===== config.mk =====
export PLATFORM = asap7
export DESIGN_NAME = regfile_scoreboard
export DESIGN_NICKNAME = d
export VERILOG_FILES = /design/src/rtl/regfile_scoreboard.sv
export SDC_FILE = /design/constraint.sdc
export NUM_CORES = 1
export LEC_CHECK = 0
export BUFFER_PORTS_ARGS = -buffer_cell BUFx2_ASAP7_75t_R
export CORE_ASPECT_RATIO = 0.75
export CORE_MARGIN = 1
export CORE_UTILIZATION = 56
export CORNER = BC
export CTS_CLUSTER_SIZE = 24
export DETAILED_ROUTE_END_ITERATION = 16
export GPL_TIMING_DRIVEN = 0
export PLACE_DENSITY = 0.79
export SYNTH_ARGS = -nofsm -noshare
export SYNTH_HDL_FRONTEND = slang
export SYNTH_SLANG_ARGS = --single-unit

===== constraint.sdc =====
# times in ps, capacitances in fF
create_clock -name clk -period 370 [get_ports clk]
set_input_delay 92.5 -clock clk [delete_from_list [all_inputs] [get_ports clk]]
set_output_delay 92.5 -clock clk [all_outputs]
set_load 5 [all_outputs]

===== src/rtl/regfile_scoreboard.sv =====
// regfile_scoreboard: 2R/1W register file with per-register pending bits; optional REGFILE_BYPASS_EN write-through.
// Latency: reads 0 cycles, write/reserve/pend_cnt 1 cycle; no backpressure, decode stalls on rd_busy.
module regfile_scoreboard #(
  parameter int DW      = 8,
  parameter int NREG    = 16,
  parameter int AW      = 4,
  parameter int ZERO_R0 = 0
) (
  input  logic          clk,
  input  logic          rst,
  input  logic [AW-1:0] rd_addr0,
  input  logic [AW-1:0] rd_addr1,
  output logic [DW-1:0] rd_data0,
  output logic [DW-1:0] rd_data1,
  output logic          rd_busy0,
  output logic          rd_busy1,
  input  logic          wr_en,
  input  logic [AW-1:0] wr_addr,
  input  logic [DW-1:0] wr_data,
  input  logic          rsv_en,
  input  logic [AW-1:0] rsv_addr,
  output logic [AW:0]   pend_cnt,
  output logic          err_rsv
);

  localparam logic [AW:0] CNT_ONE = 1;

  logic [DW-1:0]   regs [NREG];
  logic [NREG-1:0] pend;
  logic            wr_act;
  logic            rsv_act;
  logic            same_addr;
  logic            cnt_inc;
  logic            cnt_dec;

  // Under ZERO_R0 any access to register 0 is dropped before it touches state.
  assign wr_act    = wr_en  && !((ZERO_R0 != 0) && (wr_addr  == '0));
  assign rsv_act   = rsv_en && !((ZERO_R0 != 0) && (rsv_addr == '0));
  assign same_addr = wr_act && rsv_act && (wr_addr == rsv_addr);

  // Same-address write+reserve retires one op and starts another: pending count unchanged if already set.
  assign cnt_inc = rsv_act && !pend[rsv_addr];
  assign cnt_dec = wr_act && pend[wr_addr] && !same_addr;

  always_ff @(posedge clk) begin
    if (rst) begin
      for (int i = 0; i < NREG; i++) regs[i] <= '0;
      pend     <= '0;
      pend_cnt <= '0;
      err_rsv  <= 1'b0;
    end else begin
      if (wr_act) begin
        regs[wr_addr] <= wr_data;
        pend[wr_addr] <= 1'b0;
      end
      if (rsv_act) pend[rsv_addr] <= 1'b1;
      if (cnt_inc && !cnt_dec)      pend_cnt <= pend_cnt + CNT_ONE;
      else if (cnt_dec && !cnt_inc) pend_cnt <= pend_cnt - CNT_ONE;
      if (rsv_act && pend[rsv_addr] && !same_addr) err_rsv <= 1'b1;
    end
  end

  always_comb begin
    rd_data0 = regs[rd_addr0];
    rd_busy0 = pend[rd_addr0];
    rd_data1 = regs[rd_addr1];
    rd_busy1 = pend[rd_addr1];
`ifdef REGFILE_BYPASS_EN
    if (wr_act && (wr_addr == rd_addr0)) begin
      rd_data0 = wr_data;
      rd_busy0 = rsv_act && (rsv_addr == rd_addr0);
    end
    if (wr_act && (wr_addr == rd_addr1)) begin
      rd_data1 = wr_data;
      rd_busy1 = rsv_act && (rsv_addr == rd_addr1);
    end
`endif
    if ((ZERO_R0 != 0) && (rd_addr0 == '0)) begin
      rd_data0 = '0;
      rd_busy0 = 1'b0;
    end
    if ((ZERO_R0 != 0) && (rd_addr1 == '0)) begin
      rd_data1 = '0;
      rd_busy1 = 1'b0;
    end
  end

endmodule

## Yosys cells after proc, flatten, opt, wreduce, memory -nomap -nowiden

Memory sizes are Yosys's and may differ from the RTL's.
Cells that the tools add are included.

| operators by class | value |
|---|---|
| mux-type cells | 25 |
| bitwise gates (word level) | 3 |
| reductions and logical operators | 17 |
| magnitude comparators | 6 |
| equal/unequal tests | 1 |
| add/sub/neg operators | 2 |

Operators with widths:

| operator | number |
|---|---|
| $mux 16 | 3 |
| $lt 4x5->1 const B | 4 |
| $and 16x16->16 | 1 |
| $bmux 1 s4 | 4 |
| $not 16->16 | 1 |
| $or 16x16->16 | 1 |
| $mux 1 | 12 |
| $logic_and 1x1->1 | 11 |
| $mux 5 | 2 |
| $demux 1 s4 | 2 |
| $ge 4x1->1 const B | 2 |
| $mux 8 | 1 |
| $reduce_or 8->1 | 1 |
| $add 5x1->5 const B | 1 |
| $sub 5x1->5 const B | 1 |
| $eq 4x4->1 | 1 |
| $logic_not 1->1 | 4 |
| $mux 4 | 1 |
| $reduce_bool 2->1 | 1 |

| storage, ports and cells | value |
|---|---|
| memories | 1 |
| RAM bits | 128 |
| output and inout bits | 24 |
| flip-flop bits (word level) | 22 |
| logic and storage cells | 58 |
| bits of input ports | 28 |

Memories:

| name | words | width | read ports | clocked after Yosys merged registers in | wr ports | RTL line | source |
|---|---|---|---|---|---|---|---|
| regs | 16 | 8 | 2 | 0 | 16 | 28 | `logic [DW-1:0] regs [NREG];` |

## Depth between registers and ports, before layout

Gate-level depths: netlist of run 1.

| logic depth | value |
|---|---|
| depth after elaboration | 10 |
| mapped depth | 14 |

## Worst setup path before layout of run 1

Ideal clock, no wire load.

| timing path | value |
|---|---|
| kind | input to register |
| start | in wr_addr[3] |
| end | reg pend_cnt[3] |
| slack | -5.1 ps |
| stages | 14 |
| arrival | 360.2 ps |
| required time | 355.1 ps |
| library setup time | 14.9 ps |
| path through | BUFx6f > XOR2x1 > OR3x1 > OR4x1 > AND5x1 > AOI211x1 > INVx1 > FAx1 > FAx1 > INVx1 > AND2x2 > AO22x1 > XNOR2x1 > AND2x4 |

| on the way | value |
|---|---|
| word-level cells in the longest chain between the ends | 7 |

Ends and longest elaborated chain:

| element | RTL line | source |
|---|---|---|
| from (decl) | 18 | `input logic [AW-1:0] wr_addr,` |
| $bmux 1 s4 or $eq 4x4->1 (tied branches) | 43, 39 |  |
| $mux 1 (not written as such) or $logic_and 1x1->1 (tied branches) | 43, 39 |  |
| $logic_and 1x1->1 or $logic_not 1->1 (tied branches) | 43 | `assign cnt_dec = wr_act && pend[wr_addr] && !same_addr;` |
| $logic_and 1x1->1 * | 43 |  |
| $logic_not 1->1 | 57 | `if (cnt_inc && !cnt_dec) pend_cnt <= pend_cnt + CNT_ONE;` |
| $logic_and 1x1->1 | 57 |  |
| $mux 5 or $reduce_bool 2->1 (tied branches) | -- |  |
| to (signal assigned) | 57 |  |
| to (signal assigned) | 58 | `else if (cnt_dec && !cnt_inc) pend_cnt <= pend_cnt - CNT_ONE;` |
| to (decl) | 22 | `output logic [AW:0] pend_cnt,` |

Mark *: on every way between the ends. The rest lies on a longest branch, timed or not. The select of a mux whose other input is x is not followed.
A chain may end at the register's enable or synchronous reset.

## Worst setup path in the final report of run 1

| timing path | value |
|---|---|
| start | in rd_addr1[0] |
| end | out rd_data1[6] |

| on the way | value |
|---|---|
| word-level cells in the longest chain between the ends | 1 |

Ends and longest elaborated chain:

| element | RTL line | source |
|---|---|---|
| from (decl) | 12 | `input logic [AW-1:0] rd_addr1,` |
| $mem_v2 16x8 | -- |  |
| to (decl) | 14 | `output logic [DW-1:0] rd_data1,` |

Every way passes these cells.

==> metrics list, run 1 <==
* Achievable Freq: 2740 MHz
- Global routing finished with a remaining overflow of 0.
- Routability-driven placement finished with a final weighted congestion of about 0.62.
* Critical-path cell list: BUFx2, BUFx3, BUFx2, OA211x2, OA21x2, AO21x1, AO21x1, BUFx2
* Final setup viols: 0
* HPWL after DPL: between 2 and 3 mm
- Hold_buf cts: 0
- Of all nets on the critical path, the largest fanout is 10.
- Required time of the critical path: 278 ps
* Port buffer count: 41
- Antenna Violating Nets Remaining: 0
- Seq/Total Area, Yosys: 33.7%
- Total power for the finished layout comes to 1.70 mW.
- The share of total power dissipated in sequential elements is between 30 and 40%.
* Clk pin slew, worst setup/hold paths: 12 ps
* Commonest cells post-synth: INVx1_ASAP7_75t_R (175), DFFHQNx1_ASAP7_75t_R (150), NAND2x1_ASAP7_75t_R (143), OA211x2_ASAP7_75t_R (140), AO22x1_ASAP7_75t_R (99)
* Num CTS Buffers: 17
- The run finished with clean final reports.
- The synthesized design contains 150 register bits.
- The worst register-to-register path has a setup slack of 48 ps.
- Utilization after layout: 62.7%
- Net switching is 26.0% of the power.
- CP delay by family, top: buffers and inverters
- RSZ-0062 raised after global routing: false
- TritonCTS clock tree: built
- Of the total power, combinational logic draws between 10% and 20%.
- In the post-route analysis, the smallest setup slack over all paths is ~4.5 ps.
- Synth unique cells: 32
- Count leader, synth: INVx1_ASAP7_75t_R
- The critical path contains buffers and inverters numbering 4 combined.
- Per report_power, the clock group accounts for 44.5% of the total.
* Power Density: 11900 nW/um^2
* Final Net Count: 1183
* Max H-tree Level: 4
- Number of cell instances on the worst register-to-register path: 13
- Using the TritonRoute via totals, the vias-per-cell ratio works out to 8.73.
* Launch point of the worst reg-to-reg path: pend[15]$_SDFF_PP0_
* Worst-Skew Late Latency: 63 ps
- Global-route wire length before repair: about 5.3 mm
* M2 Wirelength: 1.31 mm
* Via Count: 11000
* Critical path data arrival time: 273 ps
* Max_slew headroom: 80.4%
- Cells with a size suffix above 1 make up just under 30% of the layout.
* Worst hold-check path type: register to register
* Largest stage delay on the critical path: 28 ps
- Via count of the first global-routing pass: 9089
- Counting every net in the synthesized netlist gives 1123.
- For this run, the total global-route usage over all layers was measured as 14.6%.
- Setup crit end: rd_data1[6]
* Time the final worst path needs with I/O delays and setup: 366 ps
- Number of ports placed on the die boundary: 52
- The die is roughly 20 um wide.
- Hold Violations, Final: 0
- At the pin with the least slew margin, the transition time is 62.7 ps.
- Summed over all nets, wire length on M3 after detailed routing comes to 1.55 mm.
- Average detailed-routed wire length per instance: 2.88 um
* Post-route DRC: 0
- The area growth from synthesis to layout is 9.89%.
- Finished Layout Cells: 1262
* Startpoint class of the critical path: input port
- The floorplan step defined a die boundary enclosing 297 um^2.
- The max-slew violation count is 0.
- Total stage count of the critical path: 8
- Between clock sinks in the finished design, the worst skew comes to roughly 2.3 ps.
- After detailed routing, the M4 layer carries 713 um of wire.
- Root cell of the clock tree: BUFx4_ASAP7_75t_R
* Cell area after synthesis: 130 um^2
- The core region is roughly 230 um^2.
- Maximum number of pins on one net before global-route repair: 17
- Worst setup path start: rd_addr1[0]
- For this run, the number of Yosys warnings is 1.
* Critical Setup Path Class: input port to output pin
- The worst path uses 98.8% of the clock period.
- The worst setup path is captured at an output pin.
- By instance count, the cell type seen most on the critical path is BUFx2_ASAP7_75t_R.
- Reg-to-Reg End: pend_cnt[3]$_SDFFE_PP0P_
- After synthesis, the largest area contributor takes up 33.7% of total cell area.
* Sw Pwr: 441 uW
* Cell Int Power: 1.26 mW
- Ys flop type: DFFHQNx1_ASAP7_75t_R
* N_diodes: 0
* Worst-case clock buffer depth: 2
- Die Ht: around 15 um
- Each instance of the synthesized netlist takes up on average 0.119 um^2.
- Number of instances in the synthesized netlist: 1093
- VDD sags by at most 0.00454 V.
* Standard-cell row count: 48
* Number of violations of the max-capacitance limit: 0
- Worst-case setup slack after placement: -31.0 ps
- LEAKAGE: about 93 nW
* Wire length after detailed routing: 3.63 mm
* Placed insts: 1230
- Initial DRC Count: 341
* Biggest area contributors in the synthesized netlist: DFFHQNx1_ASAP7_75t_R (34%), OA211x2_ASAP7_75t_R (13%), AO22x1_ASAP7_75t_R (10%)
- Initial cell density of the core: 57.1%
- Summed over all instances, the cell type with the most area after synthesis is DFFHQNx1_ASAP7_75t_R.
* Detailed Routing Iterations Pass 1: 5
- # clock sinks: 150
- FFs w/ async S/R, synth: 0%
- Slowest-stage cell, CP: BUFx2_ASAP7_75t_R
[routing by layer]
| layer | vias to the layer above | global-route usage [%] |
|---|---|---|
| M1 | 3968 | - |
| M2 | 5803 | 36.7 |
| M3 | 1161 | 25.8 |
| M4 | 75 | 6.84 |
| M5 | 2 | 2.15 |
| M6 | 2 | 0 |
| M7 | - | 0 |
[power by group through the flow]
stage | Clock [mW] | Sequential, mW | Combinational (mW)
6_report | 0.756 | 0.644 | 0.299
5_1_grt | 0.772 | 0.644 | 0.308
4_1_cts | 0.754 | 0.644 | 0.294
3_5_place_dp | 0 | 0.663 | 0.293
3_3_place_gp | 0 | 0.663 | 0.292
2_1_floorplan | 0 | 0.662 | 0.235
[worst reg2reg max path, stage delays in order, from the launching register on]
cell	delay, ps
DFFHQNx1_ASAP7_75t_R	56
NAND2x1_ASAP7_75t_R	10
OA211x2_ASAP7_75t_R	26
OA33x2_ASAP7_75t_R	29
AND5x2_ASAP7_75t_R	25
AOI211x1_ASAP7_75t_R	26
INVx1_ASAP7_75t_R	17
FAx1_ASAP7_75t_R	33
FAx1_ASAP7_75t_R	22
INVx1_ASAP7_75t_R	10
AND2x2_ASAP7_75t_R	15
AO22x2_ASAP7_75t_R	17
XNOR2x1_ASAP7_75t_R	16
AND2x4_ASAP7_75t_R	15
[what timing repair did]
action / 4_1_cts / 5_1_grt
setup buffers: 0 / 0
resized for setup: 2 / 4
setup endpoints to repair: 16 / 16
[layout make-up]
cell class,instances,area [um^2]
timing repair buffer,41,2.99
multi-input combinational,684,72.0
clock inverter,4,0.365
fill,1200,84.8
clock buffer,28,6.40
buffer,83,6.65
tap,96,2.80
sequential,150,43.7
inverter,176,7.77
[flip-flops by register name, indices dropped and copies added, names as in the netlist]
name	count
regs	128
pend_cnt	5
pend	16
err_rsv	1
[placed cells by master (no fill, tap or decap), types with 2 or more instances in the layout]
cell type and n:
BUFx12_ASAP7_75t_R 2, BUFx4_ASAP7_75t_R 2, BUFx24_ASAP7_75t_R 5, AND4x1_ASAP7_75t_R 6, OR4x1_ASAP7_75t_R 4, BUFx4f_ASAP7_75t_R 2, AO22x1_ASAP7_75t_R 98, OR3x1_ASAP7_75t_R 51
INVx1_ASAP7_75t_R 171, XNOR2x1_ASAP7_75t_R 2, AOI21x1_ASAP7_75t_R 16, OA211x2_ASAP7_75t_R 140, INVx2_ASAP7_75t_R 5, BUFx6f_ASAP7_75t_R 2, OR2x2_ASAP7_75t_R 2, NOR2x1_ASAP7_75t_R 25
BUFx12f_ASAP7_75t_R 2, BUFx2_ASAP7_75t_R 118, XOR2x2_ASAP7_75t_R 4, FAx1_ASAP7_75t_R 2, INVx3_ASAP7_75t_R 2, DFFHQNx1_ASAP7_75t_R 150, AND3x1_ASAP7_75t_R 35, OAI22x1_ASAP7_75t_R 8
AND2x2_ASAP7_75t_R 7, AO32x1_ASAP7_75t_R 33, NAND2x1_ASAP7_75t_R 143, BUFx10_ASAP7_75t_R 16, AO21x1_ASAP7_75t_R 79, OA21x2_ASAP7_75t_R 20, AND2x4_ASAP7_75t_R 2, BUFx3_ASAP7_75t_R 3
[per-stage QoR]
stage	hold slack [ps]	instance area (um^2)	setup TNS [ps]
global route	37.2	143	0
global placement	35.4	136	-89.7
finish	35.6	143	0
CTS	35.9	143	0
detailed placement	35.7	136	-85.9
floorplan	34.6	130	-0.282
[logic make-up (layout without fill, tap and decap cells)]
| kind of cell | after synthesis | after routing | share of synthesized area [%] |
|---|---|---|---|
| AOI/OAI and AO/OA | 398 | 398 | 35.1 |
| xor gates and xnor gates | 8 | 8 | 1.02 |
| adders and majority gates | 2 | 2 | 0.314 |
| buffers and inverters | 259 | 332 | 11.0 |
| DFF | 150 | 150 | 33.7 |
| and+or+nand+nor | 276 | 276 | 18.8 |
[worst min-delay path by stage]
stage	start	end	slack [ps]	cells past startpoint
after floorplan	pend[10]$_SDFF_PP0_	pend[10]$_SDFF_PP0_	35	1
after global placement	pend[2]$_SDFF_PP0_	pend[2]$_SDFF_PP0_	35	1
after detailed placement	pend[10]$_SDFF_PP0_	pend[10]$_SDFF_PP0_	36	1
after CTS	pend[2]$_SDFF_PP0_	pend[2]$_SDFF_PP0_	36	1
after global routing	pend[2]$_SDFF_PP0_	pend[2]$_SDFF_PP0_	37	1
final	pend[2]$_SDFF_PP0_	pend[2]$_SDFF_PP0_	36	1
No activity file was read; power rests on OpenSTA's default activity.
==> inputs of run 2 (changes only) <==
--- a/config.mk
+++ b/config.mk
@@ -14,6 +14,7 @@
 export DETAILED_ROUTE_END_ITERATION = 16
 export GPL_TIMING_DRIVEN = 0
 export PLACE_DENSITY = 0.79
+export RECOVER_POWER = 50
 export SYNTH_ARGS = -nofsm -noshare
 export SYNTH_HDL_FRONTEND = slang
 export SYNTH_SLANG_ARGS = --single-unit
==> run 2 against run 1 <==
Net effect:
- clock-buffer cell count unchanged
- core utilization down 0.17 points
- sequential power about the same
- register-to-register slack about the same
- final area down 0.28%
- clock skew about the same
- sequential share of layout area up 0.085 points
- routed wire length about the same
- maximum frequency about the same
- global-route usage unchanged
- die area unchanged
- largest cell class unchanged
==> metrics list, run 2 (synthesized netlist as in run 1, its figures left out) <==
- The number of nets with antenna violations after detailed routing came to 0 (unchanged).
- The remaining design rule violation count was 0 (unchanged).
- Final Net Count: 1183 (unchanged)
- Achievable Freq: 2740 MHz (about the same)
* Crit Path Max Fanout: 10 (unchanged)
- The global-route usage over all layers came to 14.6% (unchanged).
* Root cell of the clock tree: BUFx4_ASAP7_75t_R (unchanged)
* Final clock skew: 2.29 ps (was 2.33 ps)
- Critical-path cell list: BUFx2, BUFx3, BUFx2, OA211x2, OA21x2, AO21x1, AO21x1, BUFx2 (unchanged).
- The share of the clock period used by the worst path is 98.8% (about the same).
* Register bank with the most flops: regs (unchanged)
* Maximum VDD drop: 0.00453 V (was 0.00454 V)
- The wire length of the first global-routing pass came to 5.29 mm (unchanged).
- The count of hold-fix buffers inserted at cts is 0 (unchanged).
- Commonest cells after routing, fill and taps aside: INVx1_ASAP7_75t_R (172), DFFHQNx1_ASAP7_75t_R (150), NAND2x1_ASAP7_75t_R (143) (was INVx1_ASAP7_75t_R (171), DFFHQNx1_ASAP7_75t_R (150), NAND2x1_ASAP7_75t_R (143)).
- Worst slew pin tran: 63.6 ps (was 62.7 ps)
- RSZ-0062 raised after global routing: false (unchanged)
* Number of ports placed on the die boundary: 52 (unchanged)
- Placed cell areas: 136 um^2 (unchanged)
* Power Density: 11900 nW/um^2 (about the same)
- The M4 wirelength from detailed routing was 714 um (was 713 um).
- N_diodes: 0 (unchanged)
- The final cell area excluding filler cells was 142 um^2 (was 143 um^2).
* Final Max Slew Viols: 0 (unchanged)
* Filler Cells Inserted: 1207 (was 1200)
- The routed length per placed instance is 2.87 um (was 2.88 um).
- Seq. cell area: 43.7 um^2 (unchanged)
* Cell repeated most along the worst path: BUFx2_ASAP7_75t_R (unchanged)
- Status: completed (unchanged).
* Sum Neg Setup Slack: 0 ps (unchanged)
- Finished Layout Cells: 1262 (unchanged)
* Number of cell instances on the worst register-to-register path: 14 (was 13)
* Die Ht: 15.2 um (unchanged)
- The element type at the critical path end is an output pin (unchanged).
- The CTS tree was built (unchanged).
- The worst flop-to-flop path endpoint is pend_cnt[3]$_SDFFE_PP0P_ (unchanged).
* Num CTS Buffers: 17 (unchanged)
- Area occupied by multi-input gates: 72.0 um^2 (unchanged)
- The H-tree depth is 4 (unchanged).
- The post-route total power is 1.70 mW (about the same).
- The path category of the worst min-delay check is register to register (unchanged).
- The total number of placement rows is 48 (unchanged).
- The number of buffers inserted by port buffering is 41 (unchanged).
* Required time of the critical path: 278 ps (about the same)
- The critical path start-end classification is input port to output pin (unchanged).
* Die outline area: 297 um^2 (unchanged)
* Most common cell after layout, fill and taps aside: INVx1_ASAP7_75t_R (unchanged)
- Overflow after GRT: 0 (unchanged)
- The beginning of the critical path is rd_addr1[0] (unchanged).
- Width of the die: 19.6 um (unchanged)
* CTS-repair resized insts: 2 (unchanged)
- The detailed placement HPWL is 2.62 mm (unchanged).
- The iteration count of the initial detailed-routing pass came to 4 (was 5).
* Launch point of the worst reg-to-reg path: pend[11]$_SDFF_PP0_ (was pend[15]$_SDFF_PP0_)
- Initial cell density of the core: 57.1% (unchanged)
- Flop-to-flop setup slack: 47 ps (was 48 ps)
- The number of cells in the design after placement is 1230 (unchanged).
- The highest cell delay on the worst timing path came to 28 ps (about the same).
- The via count is 11000 (about the same).
- The final weighted congestion of routability-driven global placement was 0.622 (unchanged).
- Time the final worst path needs with I/O delays and setup: 365 ps (was 366 ps)
- Vias/cell: 8.72 (was 8.73)
- The count of maximum capacitance violations is 0 (unchanged).
- Startpoint class of the critical path: input port (unchanged)
- Worst-Skew Late Latency: 63 ps (about the same)
* Via count of the first global-routing pass: 9089 (unchanged)
- The number of setup violations in the final report came to 0 (unchanged).
- The signed area change from the synthesized netlist to the final layout came to 9.59% (was 9.89%).
- Wire length after detailed routing: 3.63 mm (about the same)
- The post-CTS setup repair buffer count is 0 (unchanged).
- M3 wire length: 1.55 mm (unchanged)
* Worst-case clock buffer depth: 2 (unchanged)
- The highest-delay cell along the critical path was BUFx2_ASAP7_75t_R (unchanged).
- The maximum number of pins on one net before global-route repair came to 17 (unchanged).
* Utilization after layout: 62.6% (was 62.7%)
* Largest register FFs: 128 (unchanged)
- # clock sinks: 150 (unchanged)
- Biggest registers after layout: regs x128, pend x16, pend_cnt x5 (unchanged).
- The leakage component of the power is 92.4 nW (was 92.9 nW).
- M2 Wirelength: 1.31 mm (about the same)
* Hold Violations, Final: 0 (unchanged)
- The standard cell core area was 227 um^2 (unchanged).
- The violation count after the first detailed-routing iteration came to 337 (was 341).
* Worst Hold Path EP: pend[2]$_SDFF_PP0_ (unchanged)
* Fraction of layout instances using a drive strength above 1: 29.1% (was 29.2%)
- Cell depth of the worst hold path: 1 (unchanged)
- The worst-case headroom to the max-slew limit was 80.1% (was 80.4%).
- The endpoint arrival time on the critical path was 273 ps (about the same).
- Worst Hold Launch: pend[2]$_SDFF_PP0_ (unchanged)
- Clk pin slew, worst setup/hold paths: 12 ps (about the same)
run 2: critical path: cells and delay by family:
| family | cells | cell delay [ps] |
|---|---|---|
| AO/OA/AOI/OAI | 4 | 79 |
| buffers and inverters | 4 | 96 |
run 2: worst max-delay path by stage:
stage / to / slack [ps]
6_report: rd_data1[6] / 5
3_3_place_gp: pend_cnt[3]$_SDFFE_PP0P_ / -28
3_5_place_dp: pend_cnt[3]$_SDFFE_PP0P_ / -31
4_1_cts: rd_data1[6] / 0.9
2_1_floorplan: pend_cnt[3]$_SDFFE_PP0P_ / -0.3
5_1_grt: rd_data1[6] / 1
run 2: final cells by class:
class                   count  share of cell area (%)
multi-input cells         684                    50.6
flip-flops and latches    150                    30.7
inverters                 176                    5.45
clock buffers              28                    4.50
plain buffers              83                    4.41
repair buffers             41                    2.10
well taps                  96                    1.97
clock inverters             4                   0.256
run 2: power by group:
group | switching, mW | total, mW | internal (mW) | leakage, nW
registers | 0.0114 | 0.644 | 0.632 | 24.7
logic | 0.172 | 0.297 | 0.125 | 61.2
clock network | 0.258 | 0.755 | 0.498 | 6.49
total | 0.441 | 1.70 | 1.26 | 92.4
run 2: through the flow:
step / worst slack (ps) / hold slack [ps]
floorplan: -0.282 / 34.6
global placement: -28.5 / 35.4
detailed placement: -31.0 / 35.7
CTS: 0.931 / 35.9
global route: 1.47 / 37.2
finish: 4.53 / 35.6
run 2: layer usage:
metal,global-route usage [%],vias up
M7,0,-
M6,0,2
M5,2.15,2
M4,6.84,74
M3,25.8,1167
M2,36.7,5789
M1,-,3968
==> inputs of run 3 (changes only) <==
==> constraint.sdc (replaced) <==
# times in ps, capacitances in fF
create_clock -name clk -period 370 [get_ports clk]
set_input_delay 18.5 -clock clk [delete_from_list [all_inputs] [get_ports clk]]
set_output_delay 18.5 -clock clk [all_outputs]
set_load 5 [all_outputs]
==> run 3 against run 2 <==
Net effect:
- clock-buffer cell count decreased by 2
- combinational power increased by 2%
- die area unchanged
- final area increased by 1.0%
- clock power decreased by 2.9%
- hold slack got worse by 33 ps
- via count increased by 1.4%
- final cell count increased by 2.1%
- first-iteration DRC count decreased by 5.9%
- non-clock buffer count increased by 28
- critical path type is now register to register
- critical endpoint is now pend_cnt[3]$_SDFFE_PP0P_
- largest cell class unchanged
==> metrics list, run 3 (synthesized netlist as in run 1, its figures left out) <==
- The critical path start-end classification was register to register (was input port to output pin).
- Antenna Violating Nets Remaining: 0 (unchanged)
- The aggregate routed wire length was 3.70 mm (was 3.63 mm).
- The die boundary width was 19.6 um (unchanged).
- N_diodes: 0 (unchanged)
* Die outline area: 297 um^2 (unchanged)
- The register containing the most flip-flops in the final layout is regs (unchanged).
- # clock sinks: 150 (unchanged)
- The leakage component of the power is 93.2 nW (was 92.4 nW).
- HPWL after DPL: 2.66 mm (was 2.62 mm)
- Cell depth of the worst hold path: 4 (was 1)
* Average detailed-routed wire length per instance: 2.87 um (about the same)
- The area of combinational cells with multiple inputs was 71.8 um^2 (was 72.0 um^2).
- Commonest cells after routing, fill and taps aside: INVx1_ASAP7_75t_R (175), BUFx2_ASAP7_75t_R (150), DFFHQNx1_ASAP7_75t_R (150) (was INVx1_ASAP7_75t_R (172), DFFHQNx1_ASAP7_75t_R (150), NAND2x1_ASAP7_75t_R (143))
- Initial cell density of the core: 57.1% (unchanged)
- The final weighted congestion of routability-driven global placement is 0.618 (was 0.622).
* Largest register FFs: 128 (unchanged)
- The total number of placement rows came to 48 (unchanged).
- Setup WS post-layout: 42.8 ps (was 4.53 ps)
- The final sum of negative setup slack is 0 ps (unchanged).
* Final Net Count: 1211 (was 1183)
- Required time of the critical path: 425 ps (was 278 ps)
- Worst-case setup slack after placement: 41.0 ps (was -31.0 ps)
- Status: completed (unchanged)
- Worst-Skew Late Latency: 64 ps (was 63 ps)
- The count of maximum capacitance violations was 0 (unchanged).
- Vias/cell: 8.66 (was 8.72)
* Initial DRC Count: 317 (was 337)
* Detailed Routing Iterations Pass 1: 4 (unchanged)
- Worst slew pin tran: 64.1 ps (was 63.6 ps)
* Hold Worst Slack: 2.61 ps (was 35.6 ps)
* Seq. cell area: 43.7 um^2 (unchanged)
- The register-to-register setup slack came to 43 ps (was 47 ps).
- The worst-case headroom to the max-slew limit came to 80.0% (was 80.1%).
* Via Count: 11200 (was 11000)
- The worst-case clock skew is 3.09 ps (was 2.29 ps).
- The global-route usage over all layers was 15.0% (was 14.6%).
* Launch point of the worst reg-to-reg path: pend[13]$_SDFF_PP0_ (was pend[11]$_SDFF_PP0_)
- Filler Cells Inserted: 1212 (was 1207)
- The signed area change from the synthesized netlist to the final layout came to 10.7% (was 9.59%).
- Critical path data arrival time: 383 ps (was 273 ps)
- RSZ-0062 raised after global routing: false (unchanged).
- The number of buffers inserted by port buffering was 41 (unchanged).
* Worst hold-check path type: input port to register (was register to register)
* Biggest registers after layout: regs x128, pend x16, pend_cnt x5 (unchanged)
- The final hold violation count is 0 (unchanged).
* Global-route wire length before repair: 5.42 mm (was 5.29 mm)
* Crit Path Max Fanout: 5 (was 10)
* Overflow after GRT: 0 (unchanged)
* Number of ports placed on the die boundary: 52 (unchanged)
- The element type at the critical path end is a register (was output pin).
- The leading cell type in the layout, fill and taps excluded was INVx1_ASAP7_75t_R (unchanged).
- Root cell of the clock tree: BUFx4_ASAP7_75t_R (unchanged)
* Finished Layout Cells: 1289 (was 1262)
- The highest attainable clock frequency was 3060 MHz (was 2740 MHz).
* CTS-repair resized insts: 0 (was 2)
- Final Max Slew Viols: 0 (unchanged)
- The H-tree depth was 4 (unchanged).
- Reg-to-Reg End: pend_cnt[3]$_SDFFE_PP0P_ (unchanged)
* Maximum VDD drop: 0.00427 V (was 0.00453 V)
* Via count of the first global-routing pass: 9278 (was 9089)
- Number of cell instances on the worst register-to-register path: 13 (was 14)
- The remaining design rule violation count was 0 (unchanged).
- Maximum number of pins on one net before global-route repair: 17 (unchanged)
- The height of the die came to 15.2 um (unchanged).
- Time the final worst path needs with I/O delays and setup: 327 ps (was 365 ps)
- Final setup viols: 0 (unchanged)
- Clk pin slew, worst setup/hold paths: 13 ps (was 12 ps)
- Worst Hold Launch: rsv_addr[2] (was pend[2]$_SDFF_PP0_)
- The post-CTS setup repair buffer count came to 0 (unchanged).
* Worst-case clock buffer depth: 2 (unchanged)
- The number of CTS-inserted buffers is 17 (unchanged).
* Power Density: 11700 nW/um^2 (was 11900 nW/um^2)
- Fraction of layout instances using a drive strength above 1: 30.3% (was 29.1%)
* Core footprint: 227 um^2 (unchanged)
* Worst Hold Path EP: pend[1]$_SDFF_PP0_ (was pend[2]$_SDFF_PP0_)
- Share of the clock period used by the worst path: 88.4% (was 98.8%)
- Placed insts: 1230 (unchanged)
- TritonCTS clock tree: built (unchanged)
- Startpoint class of the critical path: register (was input port)
## run 3: cell count changes in the layout (fill, tap and decap cells not counted)
cell                previous run  this run
AND5x1_ASAP7_75t_R             0         1
AND5x2_ASAP7_75t_R             1         0
AO22x1_ASAP7_75t_R            98        99
AO22x2_ASAP7_75t_R             1         0
BUFx12_ASAP7_75t_R             2         3
BUFx2_ASAP7_75t_R            120       150
BUFx24_ASAP7_75t_R             5         4
BUFx3_ASAP7_75t_R              3         0
BUFx4f_ASAP7_75t_R             2         1
INVx1_ASAP7_75t_R            172       175
INVx2_ASAP7_75t_R              4         1
INVx5_ASAP7_75t_R              1         3
INVx6_ASAP7_75t_R              1         0
## run 3: what timing repair did
item,in CTS,in global routing
hold buffers,28,0
hold endpoints to repair,67,0
endpoints found under the setup margin,0,0
## run 3: through the flow
stage / util, % / instance area (um^2) / power [mW]
6_report: 63.2 / 144 / 1.68
5_1_grt: 63.2 / 144 / 1.70
4_1_cts: 63.4 / 144 / 1.67
3_5_place_dp: 59.6 / 136 / 0.956
3_3_place_gp: 59.6 / 136 / 0.953
2_1_floorplan: - / 130 / 0.896
## run 3: critical path, cell delays in order, from the launching register on
cell and delay (ps):
DFFHQNx1_ASAP7_75t_R 57, NAND2x1_ASAP7_75t_R 9, OA211x2_ASAP7_75t_R 26, OA33x2_ASAP7_75t_R 29
AND5x1_ASAP7_75t_R 25, AOI211x1_ASAP7_75t_R 26, INVx1_ASAP7_75t_R 15, FAx1_ASAP7_75t_R 30
FAx1_ASAP7_75t_R 24, INVx1_ASAP7_75t_R 10, AND2x2_ASAP7_75t_R 14, AO22x1_ASAP7_75t_R 19
XNOR2x1_ASAP7_75t_R 17, AND2x4_ASAP7_75t_R 16
## run 3: worst max path at each step
stage	from	end	cells past startpoint
2_1_floorplan	pend[9]$_SDFF_PP0_	pend_cnt[3]$_SDFFE_PP0P_	14
3_3_place_gp	wr_addr[0]	pend_cnt[3]$_SDFFE_PP0P_	15
3_5_place_dp	wr_addr[1]	pend_cnt[3]$_SDFFE_PP0P_	14
4_1_cts	pend[13]$_SDFF_PP0_	pend_cnt[3]$_SDFFE_PP0P_	13
5_1_grt	pend[13]$_SDFF_PP0_	pend_cnt[3]$_SDFFE_PP0P_	13
6_report	pend[13]$_SDFF_PP0_	pend_cnt[3]$_SDFFE_PP0P_	13
## run 3: where the power goes
part | switching (mW) | internal, mW
clock network | 0.261 | 0.472
registers | 0.0116 | 0.632
logic | 0.174 | 0.129
## run 3: routing by layer
layer	vias up	global-route usage, %	wire, um
M7	-	0	0
M6	0	0	6
M5	8	2.43	58
M4	78	6.98	722
M3	1185	26.1	1570
M2	5866	38.1	1350
M1	4024	-	-
## run 3: final cells by class
cell class                      count  share of cell area [%]
Sequential cell                   150                    30.4
Timing Repair Buffer               69                    3.50
Inverter                          176                    5.37
Clock buffer                       26                    4.18
Tap cell                           96                    1.95
Multi-Input combinational cell    684                    49.9
Clock inverter                      5                   0.314
Buffer                             83                    4.33
